`src/rtl/hazard_forward_unit_pkg.sv`:
```
// Shared types and constants for the EX-stage hazard detection / forwarding unit.
package hazard_forward_unit_pkg;

  localparam int unsigned REG_W = 5;
  localparam int unsigned FWD_W = 2;

  // Operand select encodings for the EX operand muxes.
  localparam logic [FWD_W-1:0] FWD_REGFILE = 2'b00;
  localparam logic [FWD_W-1:0] FWD_EXMEM   = 2'b10;
  localparam logic [FWD_W-1:0] FWD_MEMWB   = 2'b01;

  // Architectural zero register; never a forwarding or stall source.
  localparam logic [REG_W-1:0] REG_ZERO = 5'd0;

  // Destination tracker entry for the instruction sitting in MEM.
  typedef struct packed {
    logic             valid;
    logic [REG_W-1:0] rd;
    logic             reg_write;
    logic             mem_read;
  } mem_entry_t;

  // Destination tracker entry for the instruction sitting in WB.
  typedef struct packed {
    logic             valid;
    logic [REG_W-1:0] rd;
    logic             reg_write;
  } wb_entry_t;

  // True when a tracked producer will write the register a consumer reads.
  function automatic logic fwd_hit(
    input logic             valid,
    input logic             reg_write,
    input logic [REG_W-1:0] rd,
    input logic [REG_W-1:0] src
  );
    return valid & reg_write & (rd != REG_ZERO) & (rd == src);
  endfunction

endpackage

```
`src/rtl/hazard_forward_unit_fwd_select.sv`:
```
// Forwarding select for one EX operand: MEM producer beats WB producer.
module fwd_select
  import hazard_forward_unit_pkg::*;
(
  input  logic             mem_valid_i,
  input  logic [4:0]       mem_reg_i,
  input  logic             mem_reg_write_i,
  input  logic             wb_valid_i,
  input  logic [4:0]       wb_reg_i,
  input  logic             wb_reg_write_i,
  input  logic [4:0]       src_reg_i,
  output logic [1:0]       sel_o
);

  logic mem_hit_c;
  logic wb_hit_c;

  assign mem_hit_c = fwd_hit(mem_valid_i, mem_reg_write_i, mem_reg_i, src_reg_i);
  assign wb_hit_c  = fwd_hit(wb_valid_i, wb_reg_write_i, wb_reg_i, src_reg_i);

  // Most recent producer wins; fall back to the register file.
  always_comb begin
    sel_o = FWD_REGFILE;
    if (mem_hit_c) begin
      sel_o = FWD_EXMEM;
    end else if (wb_hit_c) begin
      sel_o = FWD_MEMWB;
    end
  end

endmodule

```
`src/rtl/hazard_forward_unit.sv`:
```
// Tracks EX destination registers through MEM/WB, drives operand forwarding
// selects and the one-cycle load-use stall, and counts stall cycles.
module hazard_forward_unit
  import hazard_forward_unit_pkg::*;
#(
  parameter int unsigned CNT_WIDTH = 16
) (
  input  logic                 Clk,
  input  logic                 Rst,
  input  logic                 hold,
  input  logic                 ex_valid,
  input  logic [4:0]           ex_write_reg,
  input  logic                 ex_reg_write,
  input  logic                 ex_mem_read,
  input  logic [4:0]           ex_rs,
  input  logic [4:0]           ex_rt,
  input  logic [4:0]           id_rs,
  input  logic [4:0]           id_rt,
  input  logic                 id_uses_rs,
  input  logic                 id_uses_rt,
  output logic [1:0]           forward_a,
  output logic [1:0]           forward_b,
  output logic                 stall,
  output logic [CNT_WIDTH-1:0] stall_count
);

  mem_entry_t           mem_q, mem_d;
  wb_entry_t            wb_q,  wb_d;
  logic [CNT_WIDTH-1:0] cnt_q, cnt_d;

  logic load_in_ex_c;
  logic rs_dep_c;
  logic rt_dep_c;
  logic stall_c;

  // Load-use hazard: a real load in EX whose target the ID instruction reads.
  always_comb begin
    load_in_ex_c = ex_valid & ex_mem_read & ex_reg_write & (ex_write_reg != REG_ZERO);
    rs_dep_c     = id_uses_rs & (id_rs == ex_write_reg);
    rt_dep_c     = id_uses_rt & (id_rt == ex_write_reg);
    stall_c      = load_in_ex_c & (rs_dep_c | rt_dep_c) & ~hold & ~Rst;
  end

  // Tracker advance and saturating stall counter; a freeze holds everything.
  always_comb begin
    mem_d = mem_q;
    wb_d  = wb_q;
    cnt_d = cnt_q;
    if (!hold) begin
      wb_d.valid       = mem_q.valid;
      wb_d.rd          = mem_q.rd;
      wb_d.reg_write   = mem_q.reg_write;
      mem_d.valid      = ex_valid;
      mem_d.rd         = ex_write_reg;
      mem_d.reg_write  = ex_reg_write;
      mem_d.mem_read   = ex_mem_read;
    end
    if (stall_c && (cnt_q != {CNT_WIDTH{1'b1}})) begin
      cnt_d = cnt_q + CNT_WIDTH'(1);
    end
  end

  // State registers with synchronous reset.
  always_ff @(posedge Clk) begin
    if (Rst) begin
      mem_q <= '0;
      wb_q  <= '0;
      cnt_q <= '0;
    end else begin
      mem_q <= mem_d;
      wb_q  <= wb_d;
      cnt_q <= cnt_d;
    end
  end

  fwd_select u_fwd_a (
    .mem_valid_i     (mem_q.valid),
    .mem_reg_i       (mem_q.rd),
    .mem_reg_write_i (mem_q.reg_write),
    .wb_valid_i      (wb_q.valid),
    .wb_reg_i        (wb_q.rd),
    .wb_reg_write_i  (wb_q.reg_write),
    .src_reg_i       (ex_rs),
    .sel_o           (forward_a)
  );

  fwd_select u_fwd_b (
    .mem_valid_i     (mem_q.valid),
    .mem_reg_i       (mem_q.rd),
    .mem_reg_write_i (mem_q.reg_write),
    .wb_valid_i      (wb_q.valid),
    .wb_reg_i        (wb_q.rd),
    .wb_reg_write_i  (wb_q.reg_write),
    .src_reg_i       (ex_rt),
    .sel_o           (forward_b)
  );

  assign stall       = stall_c;
  assign stall_count = cnt_q;

endmodule
```
`config.mk`:
```
export PLATFORM = asap7
export DESIGN_NAME = hazard_forward_unit
export DESIGN_NICKNAME = d
export VERILOG_FILES = /design/src/rtl/hazard_forward_unit_pkg.sv /design/src/rtl/hazard_forward_unit_fwd_select.sv /design/src/rtl/hazard_forward_unit.sv
export SDC_FILE = /design/constraint.sdc
export NUM_CORES = 1
export LEC_CHECK = 0
export BUFFER_PORTS_ARGS = -buffer_cell BUFx4_ASAP7_75t_R
export CELL_PAD_IN_SITES_DETAIL_PLACEMENT = 2
export CELL_PAD_IN_SITES_GLOBAL_PLACEMENT = 2
export CORE_AREA = 1.2 1.2 10.5 10.7
export CORNER = TC
export CTS_CLUSTER_DIAMETER = 10
export DETAILED_ROUTE_END_ITERATION = 7
export DIE_AREA = 0 0 11.7 11.9
export HOLD_SLACK_MARGIN = 12.0
export PLACE_DENSITY_LB_ADDON = 0.1
export SKIP_CTS_REPAIR_TIMING = 1
export SYNTH_ARGS = -nofsm -noshare
export SYNTH_HDL_FRONTEND = slang
export SYNTH_SLANG_ARGS = --single-unit
```
`constraint.sdc`:
```
# times in ps, capacitances in fF
create_clock -name Clk -period 340 [get_ports Clk]
set_clock_uncertainty 15 [all_clocks]
set_input_delay 68 -clock Clk [delete_from_list [all_inputs] [get_ports Clk]]
set_output_delay 68 -clock Clk [all_outputs]
set_load 2 [all_outputs]
```
==> impl_summary.md, run 1 <==
Status
The flow ran to the end, but the final reports show violations. The checks that failed: setup timing.

Worst setup path
STA classifies the critical path endpoint as a primary output. The arrival time of the worst setup path is 257 ps. At the worst endpoint, the required time is 257 ps. The flop-to-flop setup slack is 34 ps.

The largest individual stage delay along the critical path comes from the cell DFFHQNx1_ASAP7_75t_R. The worst setup path is of the register to primary output kind. In this design, the stage delay of the slowest critical-path cell is 70 ps. The largest fanout on the critical path is 3. Traced cell by cell, the critical path runs through INVx2 -> OR4x1 -> OA211x2 -> AND4x1 -> NOR2x1 -> BUFx4f. The worst setup path is launched from a register.

STA
Dividing the final minimum period by the clock period gives 100%. After layout, the worst setup slack is -0.287 ps. The number of pins with negative max-slew slack in the final report is 0.

In this run the tightest slew margin relative to its limit is 81.5%. For the pin with the worst max-slew slack, the measured transition is 59.2 ps. The top achievable clock speed is 2.94 GHz. Setup repair after global routing could not meet its margin everywhere. The count of endpoints failing hold in the final timing report is 0. Setup violations remaining at the end of the flow were counted as 1.

The worst hold margin is 38.0 ps. The minimum clock period is 340 ps.

CTS
The clock tree from TritonCTS is built. The cell chosen for the clock root is BUFx2_ASAP7_75t_R. The clock input transition at the sequential cells of the worst setup and hold paths is 31 ps. The longest clock path from root to sink contains 2 buffers. The clock tree synthesis step divided the H-tree into 2 levels.

The clock sink total is 30. The total CTS buffers is 5. The latest clock arrival within the worst-skew pair is 51 ps.

Routing
After detailed routing, the wire length on M2 is 305 um. The detailed-route via count is 2305. After detailed routing, the total wire length is 689 um.

The detail-routed net length per standard cell is 1.87 um. For this block, the initial DRC count from the detailed router was 55. The amount of wire on M4 after detailed routing is 60 um. The via density per instance is 6.25.

Wire segments on M3 add up to 301 um in the final route. Before antenna repair, the detailed router went through 2 iterations. After detailed routing, the number of remaining DRC violations is 0. The count of nets left with antenna violations after detail routing is 0.

Synthesis
Summed over its instances, the top area cell type makes up 30.7% of the synthesized netlist area. After synthesis the cells add up to 28.5 um2. Synthesis handed over a netlist of 228 instances. After synthesis, the cell types taking the most area are DFFHQNx1_ASAP7_75t_R (31%), XOR2x2_ASAP7_75t_R (11%), OA211x2_ASAP7_75t_R (6.1%), INVx1_ASAP7_75t_R (5.1%), NAND2x1_ASAP7_75t_R (4.6%). After synthesis the netlist holds a flip-flop and latch count of 30.

The post-synthesis cell type with the largest combined area is DFFHQNx1_ASAP7_75t_R. The top flip-flop cell by instance count after synthesis is DFFHQNx1_ASAP7_75t_R. Of all flip-flops after synthesis, the portion carrying an async set or reset was 0%.

The number of warning messages in the yosys log is 1. The sequential element share of the synthesized area is 30.7%. Each instance of the synthesized netlist takes up on average 0.125 um2.

When the netlist entered floorplanning its net count stood at 261. The synthesized netlist contains 30 unique library cells.

Placed design
The half-perimeter wire length after detailed placement is 574 um. The count of input and output buffers is 53. The routability congestion estimate from global placement is 0.517. After detailed placement, the design holds a cell count of 358.

Power
Summed over all cells, the static leakage comes to 37.1 nW. The peak supply drop is 1480 uV. In this run the power density over the cells is 6070 nW/um2.

Cells and area
The growth of design area from synthesis to finish is 33.9%. In the final design database the tool counted 333 nets. The post-route netlist has 53.2% of its cells at a drive strength greater than 1. The number of antenna repair diodes is 0. The number of standard cells in the final layout excluding fillers is 369.

Die
Measured along the y axis, the die boundary spans 11.9 um. The area of the die is 139 um2. The top-level port count is 54. In this run the standard cell core region covers 84.8 um2.

Once the floorplan was initialized, standard cells occupied 33.6% of the core. The horizontal die dimension is 11.7 um. The floorplan has 34 rows.

Flow run
Across the run, the number of max-cap violations was 0.

Hold path
The classification of the worst-slack hold path is input port to register.

Global route
Entering global routing, the biggest net connects 27 pins. For this run the aggregate overflow at the end of global routing stands at 0. The number of global-route vias before repair came to 2353. The wire length of the first global-routing pass is 1120 um. Global routing used 6.26% of the available tracks across all layers.
per-layer routing:
| layer | share of wire [%] | GRT usage (%) |
|---|---|---|
| M2 | 44 | 14.0 |
| M3 | 44 | 11.8 |
| M4 | 8.7 | 3.02 |
| M5 | 3.2 | 1.69 |
| M6 | 0 | 0 |
| M7 | 0 | 0 |
path summary, 6_finish.rpt:
path,from,endpoint,cells after the start
worst min-delay path,Rst,stall_count[15],3
worst max-delay path,mem_q[2],forward_a[0],6
worst max register to register,stall_count[2],stall_count[11],6
worst min register to register,stall_count[15],stall_count[15],1
stage by stage:
| stage | TNS (ps) | setup WS [ps] | util [%] | total power, mW | area [um2] |
|---|---|---|---|---|---|
| floorplan | 0 | 11.2 | - | 0.146 | 28.5 |
| global placement | -14.4 | -3.55 | 43.5 | 0.163 | 36.9 |
| detailed placement | -33.5 | -7.62 | 43.5 | 0.163 | 36.9 |
| CTS | -45.4 | -15.8 | 44.4 | 0.232 | 37.6 |
| global route | -39.4 | -12.5 | 45.0 | 0.238 | 38.1 |
| finish | -0.287 | -0.287 | 45.0 | 0.231 | 38.1 |
layout by cell type, fill, tap and decap left out:
cell                  synthesis  routed
OA222x2_ASAP7_75t_R           2       2
AND3x2_ASAP7_75t_R            7       7
XNOR2x2_ASAP7_75t_R           4       4
AO21x1_ASAP7_75t_R            9       9
OR4x2_ASAP7_75t_R             1       1
OR5x1_ASAP7_75t_R             4       4
NAND2x1_ASAP7_75t_R          15      15
BUFx3_ASAP7_75t_R             2      19
OR3x1_ASAP7_75t_R             8       8
AND2x2_ASAP7_75t_R            4       4
BUFx4f_ASAP7_75t_R            0       3
DFFHQNx1_ASAP7_75t_R         30      30
OAI21x1_ASAP7_75t_R           3       3
BUFx4_ASAP7_75t_R             0      51
BUFx6f_ASAP7_75t_R            1       3
AND4x1_ASAP7_75t_R            7       7
OR4x1_ASAP7_75t_R             9       9
NOR2x1_ASAP7_75t_R            8       8
NOR2x2_ASAP7_75t_R            1       1
OA211x2_ASAP7_75t_R          15      15
BUFx2_ASAP7_75t_R             7       6
AND5x2_ASAP7_75t_R            0       1
OR2x2_ASAP7_75t_R            11      11
BUFx10_ASAP7_75t_R            0       1
INVx1_ASAP7_75t_R            33      30
AND5x1_ASAP7_75t_R            7       6
INVx3_ASAP7_75t_R             1       1
AND3x1_ASAP7_75t_R            6       6
AO31x2_ASAP7_75t_R            2       2
INVx2_ASAP7_75t_R             0       3
XOR2x2_ASAP7_75t_R           20      20
AOI21x1_ASAP7_75t_R           2       2
AOI211x1_ASAP7_75t_R          2       2
OA21x2_ASAP7_75t_R            5       5
AOI22x1_ASAP7_75t_R           2       2
cells by family after synthesis:
group           synth area share (%)
flops                           30.7
compound gates                  17.9
xor+xnor                        13.5
simple gates                    29.6
buf+inv                         8.24
report_power, final:
group          switching [mW]  internal [mW]
registers             0.00346          0.107
clock network          0.0362         0.0354
logic                  0.0178         0.0315
final cells by class:
class                           count  area [um2]
Timing Repair Buffer               75        7.54
Tap cell                           68        1.98
Inverter                           34        1.56
Clock buffer                        8       0.758
Sequential cell                    30        8.75
Multi-Input combinational cell    154        17.6
Fill cell                         573        46.6
Yosys cell counts (5+ instances only):
master	count
INVx1_ASAP7_75t_R	33
DFFHQNx1_ASAP7_75t_R	30
XOR2x2_ASAP7_75t_R	20
NAND2x1_ASAP7_75t_R	15
OA211x2_ASAP7_75t_R	15
OR2x2_ASAP7_75t_R	11
AO21x1_ASAP7_75t_R	9
OR4x1_ASAP7_75t_R	9
NOR2x1_ASAP7_75t_R	8
OR3x1_ASAP7_75t_R	8
AND3x2_ASAP7_75t_R	7
AND4x1_ASAP7_75t_R	7
AND5x1_ASAP7_75t_R	7
BUFx2_ASAP7_75t_R	7
AND3x1_ASAP7_75t_R	6
OA21x2_ASAP7_75t_R	5
state kept, by name (all words and copies together) (netlist names):
| name | cells |
|---|---|
| mem_q | 7 |
| stall_count | 16 |
| wb_q | 7 |
worst max-delay path, delay by kind of cell (launching register included):
kind	cells	cell delay, ps
compound gates	1	35
flops	1	70
simple gates	3	71
buf+inv	2	32
No activity file was read; power rests on OpenSTA's default activity.
==> run 2, diff against run 1 <==
REMOVE_ABC_BUFFERS = 1   (was unset)
==> run 2 against run 1 <==
The flow still finishes with violations (setup timing). Worst hold slack improved by 1.5 ps. Global-route usage hardly changed. Total power fell by 6.3%. Fmax decreased by 1.1%. Cell area fell by 0.42%. Utilization down 0.19 points. Sequential share of layout area grew 0.097 points. Non-clock buffer count up 3. Die area unchanged. Critical path type unchanged.
==> impl_summary.md, run 2 (synthesis gave the netlist of run 1 again) <==
Status
The run finished, with violations left. The final reports fail on setup timing.

Hold path
Along the worst hold path, the cell count comes to 3. In this run the worst hold path is classified as input port to register. The startpoint identified for the worst hold timing path is Rst. The endpoint of the worst hold-timing path is stall_count[15].

STA
Setup repair after global routing could not meet its margin everywhere. The count of endpoints failing hold in the final timing report came to 0. Measured against its own limit, the worst slew margin works out to 76.0%. The slew at the pin with the worst max-slew slack is 76.9 ps.

Based on the critical path, the design can be clocked at up to 2.91 GHz. Dividing the final minimum period by the clock period gives 101%. The number of pins with negative max-slew slack in the final report was 0.

In the post-route analysis, the smallest setup slack over all paths is -4.17 ps. Setup violations remaining at the end of the flow were counted as 4. The minimum clock period is 344 ps.

Routing
The routed design has 695 um of wire. The via density per instance is 6.30. The post-route M2 wirelength is 304 um.

Detailed routing placed a total of 49 um of wire on M4. The detailed-route via count is 2338. After detailed routing, the average wire length per cell comes to 1.87 um. The detailed-routing iteration count for the pre-antenna-repair pass is 3. The wire length on M3 is 314 um. In the routed design, unresolved DRC markers number 0. The number of DRC violations after detailed-routing iteration 0 is 26.

In this run the remaining antenna-violating nets after routing total 0. The highest routed metal layer is M5.

Die
From left edge to right edge, the die measures 11.7 um. Row generation in the floorplan step produced 34 rows. The area inside the core boundary is 84.8 um2. The die is 11.9 um tall. For this configuration, the core starts out at a cell density of 33.6%. The die covers 139 um2. The top-level port count is 54.

Global route
The first global-routing pass estimated 1110 um of wire. The number of global-route vias before repair is 2392. The global-route congestion overflow total is 0. Entering global routing, the biggest net connects 27 pins. Global routing consumed, over all layers together, 6.22% of the routing resources.

Worst setup path
The endpoint identified for the worst register-to-register timing path is stall_count[7]. The critical path is of the register to primary output type. In this run the critical register-to-register path is launched from stall_count[2]. Across all register-to-register paths, the minimum setup slack is 15 ps. The worst setup path is captured at a primary output. The worst endpoint required time is 257 ps. The startpoint class of the critical path is a register. In this run the worst path has a maximum fanout of 3. The cell depth of the worst flop-to-flop path is 6.

Data arrives at the worst endpoint at 261 ps.

CTS
The H-tree was split into 2 levels. The clock sink total is 30. The total CTS buffers is 5. Counting along the longest clock path gives a buffer depth of 2. TritonCTS built the clock tree.

In this run the clock root is driven by a BUFx2_ASAP7_75t_R. The latest clock arrival within the worst-skew pair is 50 ps. Clock-pin slew was measured on the worst setup and hold paths at 30 ps.

Placed design
At the placement stage, the worst setup path has a slack of -1.13 ps. The placed instance count is 360. The routability congestion estimate from global placement is 0.544.

The half-perimeter wire length after detailed placement is 588 um. The count of input and output buffers is 53.

Power
The net switching power figure is 0.0558 mW. For this design the static power due to leakage is 35.9 nW. The peak supply drop is 1390 uV. The clock share of power is 25.3%. Net switching is 25.7% of the power. The design draws 0.217 mW. Cell internal power was estimated by the tool at 0.161 mW.

The power density of the placed cells is 5710 nW/um2. Per report_power, the combinational group accounts for 23.8% of the total. Per report_power, the sequential group accounts for 50.9% of the total.

Cells and area
The library cell used most frequently in the layout, excluding fill and tap cells, is BUFx4_ASAP7_75t_R. The growth of design area from synthesis to finish is 33.4%. The number of antenna diodes in the final layout is 0. The library cells used most frequently in the layout, excluding fill and tap cells, are BUFx4_ASAP7_75t_R (51), INVx1_ASAP7_75t_R (31), DFFHQNx1_ASAP7_75t_R (30). The flip-flop count of the largest register, all copies and words added is 16. For this run, the post-layout net count is 336. The finished layout holds 371 standard cells, fillers aside.

The fraction of layout instances using a drive strength above 1 is 53.5%.

Flow run
Across the run, the number of max-cap violations was 0.
==> run 2: cell types whose count changed in the layout (fill, tap and decap cells not counted) <==
cell	previous run	this run
BUFx3_ASAP7_75t_R	19	25
BUFx6f_ASAP7_75t_R	3	0
AND4x1_ASAP7_75t_R	7	6
AND4x2_ASAP7_75t_R	0	1
BUFx10_ASAP7_75t_R	1	0
BUFx2_ASAP7_75t_R	6	7
BUFx4f_ASAP7_75t_R	3	2
INVx1_ASAP7_75t_R	30	31
INVx2_ASAP7_75t_R	3	2
==> run 2: power groups by stage <==
stage / logic, mW / registers [mW] / clock network [mW]
6_report: 0.0516 / 0.110 / 0.0548
5_1_grt: 0.0539 / 0.111 / 0.0597
4_1_cts: 0.0498 / 0.111 / 0.0558
3_5_place_dp: 0.0497 / 0.115 / 0
3_3_place_gp: 0.0494 / 0.115 / 0
2_1_floorplan: 0.0289 / 0.115 / 0
==> run 2: layout make-up <==
cell class | count | area, um2
Fill cell | 581 | 46.8
Multi-Input combinational cell | 154 | 17.6
Sequential cell | 30 | 8.75
Timing Repair Buffer | 78 | 7.63
Tap cell | 68 | 1.98
Inverter | 34 | 1.55
Clock buffer | 7 | 0.510
==> run 2: worst max path at each step <==
stage | slack, ps | to | from | cells past startpoint
finish | -4 | forward_a[0] | mem_q[2] | 6
detailed placement | -1 | stall | ex_write_reg[2] | 7
global placement | 0.4 | stall | ex_write_reg[2] | 7
floorplan | 26 | stall_count[2] | stall_count[0] | 6
global route | -15 | forward_a[0] | mem_q[2] | 6
CTS | -17 | forward_a[0] | mem_q[5] | 6
==> run 2: metrics by stage <==
stage / setup TNS, ps / cell area, um2 / utilization (%) / hold WS (ps)
after global placement: 0 / 36.9 / 43.5 / 41.8
after global routing: -49.2 / 38.0 / 44.8 / 38.3
after CTS: -50.3 / 37.4 / 44.1 / 39.1
after detailed placement: -2.14 / 36.9 / 43.5 / 42.4
final: -9.21 / 38.0 / 44.8 / 39.5
after floorplan: 0 / 27.6 / - / 39.1
==> run 2: critical path: stages, from the launching register on <==
cell,delay (ps)
DFFHQNx1_ASAP7_75t_R,68
INVx2_ASAP7_75t_R,15
OR4x1_ASAP7_75t_R,41
OA211x2_ASAP7_75t_R,34
AND4x1_ASAP7_75t_R,22
NOR2x1_ASAP7_75t_R,13
BUFx4f_ASAP7_75t_R,19
==> run 2: routing by layer <==
layer  vias up  track usage (%)
M3          89             11.9
M6           0                0
M4          31             2.45
M7           -                0
M1         945                -
M2        1273             14.3
M5           0             1.72
==> run 3, diff against run 2 <==
CELL_PAD_IN_SITES_DETAIL_PLACEMENT = 1   (was 2)
CELL_PAD_IN_SITES_GLOBAL_PLACEMENT = 1   (was 2)
CORE_AREA = 1.2 1.2 9.9 10.1   (was 1.2 1.2 10.5 10.7)
DIE_AREA = 0 0 11.1 11.3   (was 0 0 11.7 11.9)
SYNTH_HIERARCHICAL = 1   (was unset)
SYNTH_MINIMUM_KEEP_SIZE = 0   (was unset)
TNS_END_PERCENT = 100   (was unset)
==> run 3 against run 2 <==
The flow still finishes with violations (setup timing). Critical path depth rose by 1. Area after synthesis rose by 1.7%. Combinational power barely moved. Flip-flop and latch count did not move. Wire length fell by 12%. Worst setup slack got worse by 10 ps. Worst hold slack got worse by 9.7 ps.
==> impl_summary.md, run 3 <==
Synthesis
Synthesis instantiated 27 different standard cells from the library. The register bit total from synthesis is 30. Ranked by total cell area, the synthesized netlist is headed by DFFHQNx1_ASAP7_75t_R (30%), OA211x2_ASAP7_75t_R (8.1%), INVx1_ASAP7_75t_R (5.7%), XNOR2x2_ASAP7_75t_R (5.5%), NAND2x1_ASAP7_75t_R (5.4%).

DFFHQNx1_ASAP7_75t_R takes more of the synthesized area than any other cell. For this run, the leading register cell type out of synthesis is DFFHQNx1_ASAP7_75t_R. By count the netlist is led by INVx1_ASAP7_75t_R (38), DFFHQNx1_ASAP7_75t_R (30), OA211x2_ASAP7_75t_R (20). The post-synthesis cell area is 29.0 um2. Sequential elements use 30.2% of the synthesized area. The most numerous cell in the Yosys netlist is INVx1_ASAP7_75t_R. In the synthesized netlist the async set-or-reset flop fraction comes to 0%. The number of warning messages in the yosys log is 34. The average instance in the mapped netlist occupies 0.125 um2. Counting every instance in the synthesized netlist gives 232. The area share of the largest cell type after synthesis is 30.2%.

Worst setup path
STA puts the critical path data arrival time at 381 ps. The largest fanout on the critical path is 8. Data on the critical path is required at its endpoint by 366 ps. The worst setup path is launched from a register.

The worst setup path is captured at a register. For the worst flop-to-flop path, the logic depth is 7. The setup path with the least slack is of type register to register.

Routing
Dividing the detail-routed wire length by the instance count gives 1.68 um. The detail route stage leaves a number of antenna-violating nets equal to 0. The routed design uses 261 um of M3 wire. The first routing iteration left 52 violations. The via density per instance is 5.91. In the routed design, unresolved DRC markers number 0. The post-route M2 wirelength is 269 um. The amount of wire on M4 after detailed routing is 57 um. The wire length after detailed routing is 612 um.

The detailed-routing iteration count for the pre-antenna-repair pass is 4. The detailed-route via count is 2151.

Cells and area
The library cell used most frequently in the layout, excluding fill and tap cells, is BUFx4_ASAP7_75t_R. The library cells used most frequently in the layout, excluding fill and tap cells, are BUFx4_ASAP7_75t_R (50), INVx1_ASAP7_75t_R (35), DFFHQNx1_ASAP7_75t_R (30). Registers take 8.75 um2. Fill cells in the final layout number 517. The post-route netlist has 51.7% of its cells at a drive strength greater than 1. The number of antenna diodes in the final layout is 0.

In the final layout, the multi-input gates occupy 17.1 um2. The final layout contains 332 nets. The area growth from synthesis to layout is 32.1%. The register with the most flip-flops in the layout has 16 of them.

Power
The static power due to leakage is 37.9 nW. The power density of the placed cells is 6810 nW/um2. The relative contribution of combinational cells to total power is 19.7%. Cell internal power was estimated by the tool at 0.199 mW. The sequential fraction of design power is 41.7%.

In this run switching power makes up 23.6% of total power. The total chip power is 0.261 mW. Of the total power, the clock network draws 38.7%. The peak supply drop is 2150 uV. The net switching power figure is 0.0614 mW.

STA
At the pin with the least slew margin, the transition time is 61.1 ps. After layout, the worst path uses 104% of the clock period. The minimum clock period is 354 ps. The count of endpoints failing hold in the final timing report is 0. Setup repair after global routing could not meet its margin everywhere. The worst pin sits at a relative slew slack of 80.9%. The number of pins with negative max-slew slack in the final report is 0.

The final setup violation count is 14. The worst hold margin is 29.9 ps. The worst path setup slack after routing is -14.4 ps. Based on the critical path, the design can be clocked at up to 2.82 GHz.

Die
The die covers 125 um2. The top-level port count is 54. The region available for standard cell placement spans 74.6 um2. The starting utilization of the core area is 38.8%.

The vertical extent of the die is 11.3 um. After floorplanning, the core was divided into 32 placement rows. The die is 11.1 um wide.

Placed design
The half-perimeter wire length after detailed placement is 503 um. Routability-driven placement finished with a final weighted congestion of 0.534. Buffers placed on the I/O ports in this run total 53.

CTS
The clock passes through at most 2 buffers. The total CTS buffers is 5. The clock input transition at the sequential cells of the worst setup and hold paths is 33 ps. CTS placed an instance of BUFx2_ASAP7_75t_R at the clock tree root.

Clock latency on the worst-skew pair, taken at its later pin, is 53 ps. TritonCTS built the clock tree. The H-tree generated during clock tree synthesis spans 2 levels.

The clock sink total is 30.

Status
The checks that failed: setup timing. The flow ran to the end, but the final reports show violations.

Global route
The all-layer global routing usage is 6.18%. The wire length of the first global-routing pass is 994 um. The number of global-route vias before repair is 2122. The global-route congestion overflow total is 0. The largest net degree at the start of global routing is 29.

Flow run
The count of maximum capacitance violations is 0.

Hold path
The path class of the tightest hold or removal check is input port to register. The worst hold path depth is 3.
-- run 3: cells by family (layout without fill, tap and decap cells) --
group                  Yosys count  after routing  share of synthesized area (%)
buffers and inverters           53            121                           11.9
AND/OR/NAND/NOR                 77             77                           26.7
flip-flops                      30             30                           30.2
XOR/XNOR                        25             25                           14.1
AO/OA/AOI/OAI                   47             47                           17.1
-- run 3: path summary, 6_finish.rpt --
path                                startpoint  slack, ps              end
worst min register to register  stall_count[5]         54   stall_count[5]
worst min-delay path                       Rst         30   stall_count[0]
worst max register to register  stall_count[0]        -14  stall_count[11]
worst max-delay path            stall_count[0]        -14  stall_count[11]
-- run 3: critical path, cell delays in order, from the launching register on --
cell,delay (ps)
DFFHQNx1_ASAP7_75t_R,60
OR5x1_ASAP7_75t_R,58
OR4x1_ASAP7_75t_R,45
OR4x1_ASAP7_75t_R,34
OA211x2_ASAP7_75t_R,57
BUFx6f_ASAP7_75t_R,32
NAND2x2_ASAP7_75t_R,11
AND3x2_ASAP7_75t_R,28
-- run 3: per-stage QoR --
step           TNS [ps]  util, %  instances  setup WS [ps]  cell area [um2]
2_1_floorplan      -739        -        217          -66.6             27.2
3_3_place_gp      -3.51     48.6        352          -1.32             36.3
3_5_place_dp      -23.6     48.6        352          -4.30             36.3
4_1_cts            -157     50.1        360          -38.6             37.4
5_1_grt            -207     51.3        364          -19.5             38.3
6_report           -107     51.3        364          -14.4             38.3
-- run 3: per-layer routing --
layer	GRT usage (%)	part of all wire [%]	vias up
M7	0	0	-
M3	11.0	43	78
M4	3.56	9.3	24
M5	2.17	3.8	0
M1	-	-	899
M2	13.7	44	1150
M6	0	0	0
-- run 3: final cells by class --
class	count	area share, %
Timing Repair Buffer	75	20.2
Sequential cell	30	22.9
Clock buffer	8	2.93
Tap cell	64	4.88
Multi-Input combinational cell	149	44.7
Inverter	38	4.46
-- run 3: power groups by stage --
stage | sequential, mW | combinational [mW] | clock (mW)
6_report | 0.109 | 0.0513 | 0.101
5_1_grt | 0.109 | 0.0541 | 0.106
4_1_cts | 0.108 | 0.0513 | 0.102
3_5_place_dp | 0.113 | 0.0512 | 0
3_3_place_gp | 0.113 | 0.0510 | 0
2_1_floorplan | 0.113 | 0.0319 | 0
